[config.mk]
export PLATFORM = ihp-sg13g2
export DESIGN_NAME = alu_issue_ctrl
export DESIGN_NICKNAME = d
export VERILOG_FILES = /design/src/rtl/alu_issue_ctrl.sv
export SDC_FILE = /design/constraint.sdc
export NUM_CORES = 1
export LEC_CHECK = 0
export CAP_MARGIN = 20
export CELL_PAD_IN_SITES_DETAIL_PLACEMENT = 1
export CELL_PAD_IN_SITES_GLOBAL_PLACEMENT = 2
export CORE_ASPECT_RATIO = 1.2
export CORE_MARGIN = 30
export CORE_UTILIZATION = 30
export CTS_CLUSTER_DIAMETER = 50
export CTS_CLUSTER_SIZE = 6
export DETAILED_ROUTE_END_ITERATION = 7
export DONT_BUFFER_PORTS = 1
export PLACE_DENSITY = 0.71
export SYNTH_ARGS = -nofsm -noshare
export SYNTH_HDL_FRONTEND = slang
export SYNTH_SLANG_ARGS = --single-unit
[constraint.sdc]
create_clock -name clk -period 2.6 [get_ports clk]
set_input_delay 0.39 -clock clk [delete_from_list [all_inputs] [get_ports clk]]
set_output_delay 0.39 -clock clk [all_outputs]
set_load 0.05 [all_outputs]
[src/rtl/alu_issue_ctrl.sv]
// Operand-mux select sequencer: decodes the RV32I opcode into ALU1/ALU2 source selects,
// delays them PIPE_DEPTH cycles to meet the delayed PC, squashes on redirect, counts issues.
module alu_issue_ctrl #(
  parameter int REG_LEN    = 32,
  parameter int PIPE_DEPTH = 2,
  parameter int CNT_W      = 16
) (
  input  logic               clk,
  input  logic               rst,
  input  logic [REG_LEN-1:0] instr,
  input  logic               instr_valid,
  input  logic               branch_taken,
  output logic               alu1_sel,
  output logic               alu2_sel,
  output logic               ex_valid,
  output logic               illegal,
  output logic               flush_busy,
  output logic [CNT_W-1:0]   issue_cnt
);

  typedef enum logic { ALU1_RS = 1'b0, ALU1_PC  = 1'b1 } alu1_sel_e;
  typedef enum logic { ALU2_RS2 = 1'b0, ALU2_IMM = 1'b1 } alu2_sel_e;
  typedef enum logic { ST_RUN = 1'b0, ST_FLUSH = 1'b1 } state_e;

  typedef struct packed {
    logic      valid;
    logic      illegal;
    alu1_sel_e a1;
    alu2_sel_e a2;
  } slot_t;

  localparam logic [6:0] OPC_LOAD     = 7'b0000011;
  localparam logic [6:0] OPC_MISC_MEM = 7'b0001111;
  localparam logic [6:0] OPC_OP_IMM   = 7'b0010011;
  localparam logic [6:0] OPC_AUIPC    = 7'b0010111;
  localparam logic [6:0] OPC_STORE    = 7'b0100011;
  localparam logic [6:0] OPC_OP       = 7'b0110011;
  localparam logic [6:0] OPC_LUI      = 7'b0110111;
  localparam logic [6:0] OPC_BRANCH   = 7'b1100011;
  localparam logic [6:0] OPC_JALR     = 7'b1100111;
  localparam logic [6:0] OPC_JAL      = 7'b1101111;
  localparam logic [6:0] OPC_SYSTEM   = 7'b1110011;

  localparam int              FCNT_W    = $clog2(PIPE_DEPTH + 1);
  localparam logic [FCNT_W-1:0] FCNT_LOAD = FCNT_W'(PIPE_DEPTH);
  localparam slot_t           SLOT_EMPTY = '0;

  state_e            r_state, w_state_nxt;
  logic [FCNT_W-1:0] r_fcnt, w_fcnt_nxt;
  slot_t             r_slot [PIPE_DEPTH];
  slot_t             w_slot_in;
  logic [CNT_W-1:0]  r_issue_cnt;

  logic      w_legal;
  logic      w_accept;
  alu1_sel_e w_dec_a1;
  alu2_sel_e w_dec_a2;

  // Only the opcode field steers the operand muxes.
  logic w_unused_instr;
  assign w_unused_instr = ^instr[REG_LEN-1:7];

  // NOTE: every always_comb output gets a default before the case, so no path leaves it
  // unassigned and no latch is inferred.
  always_comb begin
    w_legal  = 1'b1;
    w_dec_a1 = ALU1_RS;
    w_dec_a2 = ALU2_RS2;
    case (instr[6:0])
      OPC_AUIPC, OPC_JAL, OPC_BRANCH: begin
        w_dec_a1 = ALU1_PC;
        w_dec_a2 = ALU2_IMM;
      end
      OPC_JALR, OPC_LOAD, OPC_STORE, OPC_OP_IMM, OPC_LUI, OPC_SYSTEM, OPC_MISC_MEM: begin
        w_dec_a2 = ALU2_IMM;
      end
      OPC_OP: ;
      default: w_legal = 1'b0;
    endcase
  end

  assign w_accept = instr_valid && (r_state == ST_RUN) && !branch_taken;

  always_comb begin
    w_slot_in = SLOT_EMPTY;
    if (w_accept) begin
      w_slot_in.valid   = w_legal;
      w_slot_in.illegal = !w_legal;
      if (w_legal) begin
        w_slot_in.a1 = w_dec_a1;
        w_slot_in.a2 = w_dec_a2;
      end
    end
  end

  // NOTE: the slot array is a handful of flops whose valid bits gate the outputs, not a RAM,
  // so every entry is cleared by reset.
  always_ff @(posedge clk or posedge rst) begin
    if (rst) begin
      for (int i = 0; i < PIPE_DEPTH; i++) r_slot[i] <= SLOT_EMPTY;
    end else begin
      // NOTE: non-blocking assignments make every stage sample the pre-edge value of the
      // stage before it, which is what turns this loop into a shift register.
      r_slot[0] <= w_slot_in;
      for (int i = 1; i < PIPE_DEPTH; i++) begin
        r_slot[i] <= branch_taken ? SLOT_EMPTY : r_slot[i-1];
      end
    end
  end

  always_ff @(posedge clk or posedge rst) begin
    if (rst) begin
      r_state <= ST_RUN;
      r_fcnt  <= '0;
    end else begin
      r_state <= w_state_nxt;
      r_fcnt  <= w_fcnt_nxt;
    end
  end

  // A redirect during FLUSH restarts the window so the new path gets a full drain.
  always_comb begin
    w_state_nxt = r_state;
    w_fcnt_nxt  = r_fcnt;
    case (r_state)
      ST_RUN: begin
        if (branch_taken) begin
          w_state_nxt = ST_FLUSH;
          w_fcnt_nxt  = FCNT_LOAD;
        end
      end
      ST_FLUSH: begin
        if (branch_taken) begin
          w_fcnt_nxt = FCNT_LOAD;
        end else if (r_fcnt == FCNT_W'(1)) begin
          w_state_nxt = ST_RUN;
          w_fcnt_nxt  = '0;
        end else begin
          w_fcnt_nxt = r_fcnt - FCNT_W'(1);
        end
      end
      default: begin
        w_state_nxt = ST_RUN;
        w_fcnt_nxt  = '0;
      end
    endcase
  end

  always_ff @(posedge clk or posedge rst) begin
    if (rst) begin
      r_issue_cnt <= '0;
    end else if (r_slot[PIPE_DEPTH-1].valid) begin
      r_issue_cnt <= r_issue_cnt + CNT_W'(1);
    end
  end

  assign alu1_sel   = r_slot[PIPE_DEPTH-1].a1;
  assign alu2_sel   = r_slot[PIPE_DEPTH-1].a2;
  assign ex_valid   = r_slot[PIPE_DEPTH-1].valid;
  assign illegal    = r_slot[PIPE_DEPTH-1].illegal;
  assign flush_busy = (r_state == ST_FLUSH);
  assign issue_cnt  = r_issue_cnt;

endmodule

==> reports/qor.csv, run 1 <==
stage,metric,value,unit
synthesis,syn avg cell area,20.0,um2
worst_setup_path,R2R cell count,4,
clock_network,Num CTS Buffers,5,
worst_setup_path,Worst Path Max Fanout,6,
timing,Final setup viols,0,
grt,first-pass GRT wire length,5960,um
grt,grt Metal3 use,4.26,%
timing,final hold violation count,0,
timing,clk_skew,0.00161,ns
clock_network,CTS Buffer Depth,2,
worst_setup_path,Critical Path RT,2.67,ns
clock_network,# hold bufs at CTS,0,
clock_network,Clock H-tree levels,2,
synthesis,Syn Nets,145,
worst_hold_path,Min-Delay Endpoint,alu1_sel,
final_layout,post-route cell area,2280,um2
grt,pin count of the biggest net entering global routing,9,
synthesis,post-synthesis sequential area ratio,60.6,%
routing,Vias/cell,6.54,
timing,RSZ-0062 raised after global routing,no,
final_layout,Finished Layout Cells,118,
worst_setup_path,Worst setup EP type,register,
clock_network,Clock Latency Late Sink,0.19,ns
worst_setup_path,R2R Setup Slk,1.21,ns
worst_setup_path,WP data arrival,1.46,ns
timing,max_slew headroom,86.7,%
synthesis,library cells used by synthesis,23,
timing,fin crit share,53.5,%
flow_run,MaxCap Viol Count,0,
clock_network,CTS tree,done,
synthesis,post-synthesis simple-gate area fraction,21.8,%
worst_hold_path,worst hold path type,in2reg,
die,Die W,138,um
final_layout,post-layout util,32.6,%
die,Tap Count,0,
timing,Final min period,1.39,ns
worst_hold_path,min-delay src,branch_taken,
worst_setup_path,kind of start point of the critical path,register,
place,gpl congestion,0.531,
timing,maximum achievable frequency,719,MHz
power_and_ir_drop,VDD IR max,2.34,mV
clock_network,CTS clock-pin slew for the worst setup and hold paths,0.05,ns
clock_network,Root Driver,buf_4,
place,Buffers on Ports,0,
clock_network,# resized after CTS,0,
worst_setup_path,Crit Path Category,reg2reg,
synthesis,multiplexer share of the synthesized area,0,%
grt,initial antenna violation count,0,
routing,drt pass-1 iters,4,
die,die span in y,153,um
routing,Final ANT Viol Nets,0,
worst_setup_path,R2R Path End,issue_cnt[15],
routing,drt wl/cell,33.1,um
final_layout,nets@finish,155,
routing,via count,772,
synthesis,main combinational cell family by area after synthesis,simple AND/OR/NAND/NOR gates,
timing,total negative setup slack,0,ns
final_layout,area of the multi-input gates,838,um2
grt,Metal4 GRT Util,0,%
run_status,status,completed,
final_layout,layout cell share with drive strength beyond 1,5.08,%
synthesis,Syn Inst Count,109,
grt,global route overflow,0,
die,Starting Density,31.1,%
timing,Worst-Margin Slew,0.333,ns
final_layout,ant diodes,0,
timing,Final Max Slew Viols,0,
routing,DRC errors left,0,
place,Placed Cells,112,
worst_setup_path,FF-to-FF Start,ex_valid,
power_and_ir_drop,PwrDens,342,nW/um2
grt,GRT Util Overall,2.62,%
routing,1st-iter DRT viols,29,
routing,final wirelength,3900,um
die,Die ar.,21200,um2
synthesis,warnings from Yosys,1,
place,DP Area,2200,um2
synthesis,Post-Syn Area,2180,um2
die,Rows,24,
synthesis,complex-gate fraction of the synthesized area,4.65,%
final_layout,Fill cells,488,
final_layout,Area Growth Syn to Fin,4.57,%
power_and_ir_drop,Leak,294,nW
worst_hold_path,Worst Hold Depth,1,
grt,Most Crowded Layer GR,Metal2,
synthesis,xor and xnor area share after synthesis,12.0,%
synthesis,synthesized flop and latch total,27,
clock_network,postcts setup bufs,0,
grt,vias in the first global route,821,
place,placed wire-length estimate,3160,um
clock_network,CTS Sinks,27,
die,Ports,57,
final_layout,flip-flop and latch area,1320,um2
die,CORE AREA,7010,um2
grt,Metal2 Track Usage GR,6.47,%
timing,max-fanout violation count,0,
==> logic make-up (layout without fill, tap and decap cells) <==
kind of cell	Yosys count	in the layout
compound gates	10	10
xor+xnor	18	18
buf+inv	4	13
flops	27	27
simple gates	50	50
==> cell type report <==
type / instances / share of cell area [%]
Multi-Input combinational cell: 78 / 36.7
Sequential cell: 27 / 57.9
Clock buffer: 5 / 3.18
Clock inverter: 1 / 0.238
Inverter: 4 / 0.954
Timing Repair Buffer: 3 / 0.954
==> flip-flops by register name, summed over array words and instances (netlist names) <==
signal,flops
r_fcnt,2
r_slot,4
issue_cnt,16
alu2_sel,1
ex_valid,1
illegal,1
flush_busy,1
alu1_sel,1
==> layout by cell type, fill, tap and decap left out, types with 3 or more instances in the layout <==
cell type	count
buf_4	5
inv_1	5
buf_1	3
nand4_1	6
nand2_1	10
nand2b_1	4
dfrbpq_1	27
xor2_1	6
nor2_1	5
nand3_1	4
nor2b_1	8
o21ai_1	5
nor3_1	5
xnor2_1	12
==> critical path, cell delays in order, from the launching register on <==
cell,delay [ns]
dfrbpq_1,0.39
nand4_1,0.34
nor4_2,0.27
nand3_1,0.15
xnor2_1,0.12
==> metrics by stage <==
stage	power (W)	hold slack, ns	worst slack [ns]
2_1_floorplan	0.000625	0.243	1.42
3_3_place_gp	0.000631	0.249	1.22
3_5_place_dp	0.000633	0.249	1.21
4_1_cts	0.000788	0.237	1.19
5_1_grt	0.000808	0.226	1.11
6_report	0.000780	0.244	1.21
==> layer usage <==
metal   wire length [um]  vias to the layer above
Metal1                 -                      421
Metal2              2130                      347
Metal3              1770                        4
Metal4                10                        0
Metal5                 0                        -
==> how the worst max path moves through the flow <==
stage,from,endpoint,cells after the start
2_1_floorplan,issue_cnt[0],issue_cnt[15],4
3_3_place_gp,ex_valid,issue_cnt[15],4
3_5_place_dp,ex_valid,issue_cnt[15],4
4_1_cts,ex_valid,issue_cnt[15],4
5_1_grt,ex_valid,issue_cnt[15],4
6_report,ex_valid,issue_cnt[15],4
==> Yosys cell counts <==
library cell / instances / area (um2)
inv_1: 4 / 21.8
and4_1: 2 / 29.0
or4_1: 1 / 14.5
nand2b_1: 4 / 36.3
nand2_1: 10 / 72.6
xor2_1: 6 / 87.1
a22oi_1: 1 / 10.8
and2_1: 1 / 9.07
a221oi_1: 1 / 14.5
a21o_1: 1 / 12.7
dfrbpq_1: 27 / 1320
o21ai_1: 5 / 45.4
or3_1: 1 / 12.7
nand3_1: 4 / 36.3
xnor2_1: 12 / 174
nand4_1: 6 / 65.3
nor4_1: 1 / 10.9
nor3_1: 5 / 45.4
nor4_2: 1 / 21.8
nor2b_1: 8 / 72.6
and3_1: 1 / 12.7
nor2_1: 5 / 36.3
a21oi_1: 2 / 18.1
==> report_power, final <==
| group | internal (W) | total, W | switching, W |
|---|---|---|---|
| logic | 0.0000165 | 0.0000322 | 0.0000157 |
| clock network | 0.0000722 | 0.000155 | 0.0000829 |
| registers | 0.000577 | 0.000593 | 0.0000161 |
| total | 0.000665 | 0.000780 | 0.000115 |
Power figures use the tool's default switching activity.
==> run 2, diff against run 1 <==
Clock period 2.6 ns to 1.3 ns, I/O delays scaled along.
==> reports/qor.csv, run 2 (synthesis gave the netlist of run 1 again) <==
stage,metric,value,unit
run_status,status,completed,
final_layout,most frequent cells in the layout,"dfrbpq_1 (27), buf_1 (19), xnor2_1 (12), nand2_1 (10), nor2b_1 (8)",
clock_network,CTS Sinks,27,
timing,clk_skew,0.00486,ns
routing,Final ANT Viol Nets,0,
worst_hold_path,worst hold path type,in2reg,
grt,GRT Util Overall,2.76,%
place,gpl congestion,0.530,
timing,max_slew headroom,88.0,%
worst_setup_path,Crit Path Category,reg2reg,
worst_setup_path,kind of start point of the critical path,register,
clock_network,# hold bufs at CTS,0,
worst_setup_path,WP data arrival,1.17,ns
die,Rows,24,
grt,pin count of the biggest net entering global routing,9,
routing,DRC errors left,0,
clock_network,CTS Buffer Depth,2,
final_layout,ant diodes,0,
worst_setup_path,FF-to-FF Start,issue_cnt[1],
power_and_ir_drop,P_sw,0.000238,W
final_layout,Area Growth Syn to Fin,9.89,%
timing,RSZ-0062 raised after global routing,no,
worst_setup_path,Worst setup EP type,register,
worst_setup_path,R2R Path End,issue_cnt[15],
die,Ports,57,
worst_hold_path,Min-Delay Endpoint,alu1_sel,
routing,Vias/cell,6.49,
die,die span in y,153,um
timing,Final Max Slew Viols,0,
final_layout,Fill cells,488,
worst_setup_path,Critical Path RT,1.37,ns
grt,global route overflow,0,
clock_network,Clock H-tree levels,2,
timing,max-fanout violation count,0,
routing,drt pass-1 iters,4,
clock_network,# resized after CTS,0,
place,placed wire-length estimate,3470,um
routing,1st-iter DRT viols,33,
routing,final wirelength,4200,um
grt,vias in the first global route,892,
final_layout,layout cell share with drive strength beyond 1,4.48,%
grt,initial antenna violation count,0,
worst_setup_path,Worst Path Max Fanout,3,
power_and_ir_drop,sequential power share,74.3,%
worst_hold_path,Worst Hold Depth,1,
flow_run,MaxCap Viol Count,0,
die,CORE AREA,7010,um2
timing,maximum achievable frequency,908,MHz
clock_network,Clock Latency Late Sink,0.20,ns
power_and_ir_drop,VDD IR max,3.89,mV
clock_network,CTS clock-pin slew for the worst setup and hold paths,0.05,ns
timing,Final min period,1.10,ns
power_and_ir_drop,Design Power,0.00157,W
die,Starting Density,31.1,%
place,Buffers on Ports,0,
timing,final hold slack,0.0471,ns
timing,Final setup viols,0,
worst_setup_path,R2R Setup Slk,0.20,ns
power_and_ir_drop,Comb power frac,5.5,%
power_and_ir_drop,Sw Ratio,15.1,%
timing,total negative setup slack,0,ns
clock_network,Root Driver,buf_4,
power_and_ir_drop,Internal Power,0.00133,W
timing,final hold violation count,0,
clock_network,CTS tree,done,
power_and_ir_drop,clock share of power,20.1,%
die,Die W,138,um
final_layout,flip-flop and latch area,1320,um2
clock_network,Num CTS Buffers,5,
grt,first-pass GRT wire length,6330,um
die,Tap Count,0,
timing,fin crit share,84.7,%
worst_setup_path,R2R cell count,4,
timing,Worst-Margin Slew,0.300,ns
worst_hold_path,min-delay src,branch_taken,
final_layout,nets@finish,171,
routing,via count,870,
power_and_ir_drop,Leak,285,nW
final_layout,max FFs per register,16,
routing,drt wl/cell,31.3,um
die,Die ar.,21200,um2
clock_network,postcts setup bufs,0,
power_and_ir_drop,PwrDens,655,nW/um2
final_layout,"leading cell type in the layout, fill and taps excluded",dfrbpq_1,
final_layout,area of the multi-input gates,838,um2
run 2: power groups by stage:
stage,combinational [W],sequential (W),clock (W)
after floorplan,0.0000530,0.00120,0
after global placement,0.0000830,0.00118,0
after detailed placement,0.0000883,0.00118,0
after CTS,0.0000887,0.00117,0.000328
after global routing,0.0000948,0.00117,0.000357
final,0.0000870,0.00117,0.000316
run 2: through the flow:
step	std cells	instance area [um2]	utilization, %	setup WS, ns
floorplan	109	2180	-	0.122
CTS	134	2400	34.2	0.175
global placement	128	2320	33.1	0.231
global route	134	2400	34.2	0.126
detailed placement	128	2320	33.1	0.193
finish	134	2400	34.2	0.199
run 2: final cells by class:
cell class	instances	share of cell area, %
flip-flops and latches	27	55.1
multi-input cells	78	34.9
repair buffers	19	5.75
clock buffers	5	3.03
inverters	4	0.908
clock inverters	1	0.227
run 2: worst max-delay path by stage:
stage | start | endpoint | depth (start not counted)
detailed placement | issue_cnt[2] | issue_cnt[15] | 4
CTS | issue_cnt[2] | issue_cnt[15] | 4
floorplan | issue_cnt[0] | issue_cnt[15] | 4
global placement | ex_valid | issue_cnt[15] | 4
global route | issue_cnt[1] | issue_cnt[15] | 4
finish | issue_cnt[1] | issue_cnt[15] | 4
run 2: critical path: stages (launching register included):
cell	delay (ns)
dfrbpq_1	0.20
nand4_1	0.24
nor4_2	0.27
nand3_1	0.14
xnor2_1	0.12
run 2: routing by layer:
layer,track usage (%),up-vias,routed length [um]
Metal5,0,-,0
Metal4,0,0,37
Metal3,4.33,8,1820
Metal2,7.03,410,2340
Metal1,-,452,-
==> run 3, diff against run 2 <==
Settings changed: PLACE_DENSITY 0.71 to 0.74.
Clock period 1.3 ns to 1 ns, I/O delays scaled along.
==> reports/qor.csv, run 3 (synthesis gave the netlist of run 1 again) <==
stage,metric,value,unit
worst_setup_path,Worst Path Max Fanout,4,
worst_setup_path,R2R cell count,5,
routing,WL Metal4,32,um
routing,Final ANT Viol Nets,0,
clock_network,Num CTS Buffers,5,
final_layout,"leading cell type in the layout, fill and taps excluded",buf_1,
final_layout,nets@finish,182,
die,Ports,57,
power_and_ir_drop,PwrDens,816,nW/um2
routing,Metal2 WL,2470,um
place,Buffers on Ports,0,
timing,max-fanout violation count,0,
worst_setup_path,WP data arrival,1.06,ns
clock_network,CTS Buffer Depth,2,
routing,DRC errors left,0,
place,gpl congestion,0.527,
timing,Final Max Slew Viols,0,
final_layout,Area Growth Syn to Fin,16.3,%
routing,Vias/cell,5.90,
die,Tap Count,0,
worst_hold_path,worst hold path type,in2reg,
timing,Worst-Margin Slew,0.288,ns
timing,Final min period,0.983,ns
timing,maximum achievable frequency,1020,MHz
timing,max_slew headroom,88.5,%
flow_run,MaxCap Viol Count,0,
routing,final wirelength,4260,um
run_status,status,completed,
final_layout,post-layout util,36.2,%
worst_setup_path,Worst setup EP type,register,
timing,final hold violation count,0,
die,Starting Density,31.1,%
grt,initial antenna violation count,0,
routing,1st-iter DRT viols,28,
timing,min setup slack post-route,0.0168,ns
routing,Metal3 Routed Length,1750,um
routing,drt pass-1 iters,4,
worst_setup_path,Critical Path RT,1.08,ns
routing,via count,868,
grt,pin count of the biggest net entering global routing,9,
final_layout,ant diodes,0,
power_and_ir_drop,Leak,274,nW
clock_network,# resized after CTS,0,
die,die span in y,153,um
power_and_ir_drop,VDD IR max,2.07,mV
clock_network,Clock H-tree levels,2,
clock_network,Clock Latency Late Sink,0.19,ns
clock_network,CTS tree,done,
clock_network,CTS clock-pin slew for the worst setup and hold paths,0.05,ns
die,CORE AREA,7010,um2
grt,vias in the first global route,931,
timing,Final setup viols,0,
timing,clk_skew,0.00278,ns
clock_network,CTS Sinks,27,
die,Die W,138,um
die,Die ar.,21200,um2
final_layout,layout cell share with drive strength beyond 1,15.6,%
routing,drt wl/cell,28.9,um
final_layout,Fill cells,508,
die,Rows,24,
worst_setup_path,kind of start point of the critical path,register,
final_layout,max FFs per register,16,
clock_network,Root Driver,buf_4,
place,placed wire-length estimate,3480,um
power_and_ir_drop,Design Power,0.00207,W
grt,first-pass GRT wire length,6400,um
place,Place WS,-0.0125,ns
grt,global route overflow,0,
worst_hold_path,Worst Hold Depth,1,
timing,fin crit share,98.3,%
timing,RSZ-0062 raised after global routing,yes,
final_layout,most frequent cells in the layout,"buf_1 (27), dfrbpq_1 (14), dfrbpq_2 (13), xnor2_1 (12), nand2_1 (10)",
worst_setup_path,Crit Path Category,reg2reg,
grt,GRT Util Overall,2.77,%
-- run 3: cell count changes in the layout (fill, tap and decap cells not counted) --
cell	delta
dfrbpq_1	-13
dfrbpq_2	+13
buf_1	+8
buf_2	+3
buf_4	+1
dlygate4sd3_1	+1
-- run 3: final cells by class --
class | count | area, um2 | share of cell area, %
clock inverters | 1 | 5.44 | 0.214
repair buffers | 30 | 240 | 9.44
flip-flops and latches | 27 | 1350 | 53.0
inverters | 4 | 21.8 | 0.858
clock buffers | 7 | 87.1 | 3.43
multi-input cells | 78 | 838 | 33.0
-- run 3: power by group --
group,internal (W),switching [W]
Sequential,0.00150,0.0000195
Clock,0.000210,0.000222
Combinational,0.0000501,0.0000682
Total,0.00176,0.000310
-- run 3: repair_timing --
action | 4_1_cts | 5_1_grt
hold endpoints to repair | 0 | 5
setup buffers | 2 | 2
pin swaps | 1 | 2
cloned | 0 | 0
endpoints found under the setup margin | 1 | 4
hold buffers | 0 | 1
-- run 3: routing by layer --
metal,global-route usage [%],part of all wire (%),up-vias
Metal3,4.28,41,8
Metal1,-,-,472
Metal2,7.05,58,388
Metal4,0.0639,0.75,0
Metal5,0,0,-
-- run 3: final timing paths --
| kind | start | end | slack (ns) |
|---|---|---|---|
| worst max-delay path | issue_cnt[5] | issue_cnt[14] | 0.02 |
| worst min-delay path | instr[6] | r_slot[4] | 0.04 |
| worst max register to register | issue_cnt[5] | issue_cnt[14] | 0.02 |
| worst min register to register | r_slot[5] | alu1_sel | 0.27 |
| max in group asynchronous | rst | issue_cnt[3] | 0.48 |
| min in group asynchronous | rst | issue_cnt[15] | 0.15 |
-- run 3: critical path, stage by stage, from the launching register on --
cell and delay [ns]:
dfrbpq_2 0.20, nand4_1 0.18, nor4_2 0.22, buf_1 0.11, nand2_1 0.06, xnor2_1 0.09
-- run 3: through the flow --
step / hold slack (ns) / TNS, ns / std cells / cell area, um2
CTS: 0.00242 / 0 / 144 / 2510
global placement: 0.210 / 0 / 134 / 2400
finish: 0.0378 / 0 / 147 / 2540
detailed placement: 0.212 / -0.0125 / 134 / 2400
global route: 0.0217 / -0.0887 / 147 / 2540
floorplan: 0.203 / -0.0223 / 109 / 2210
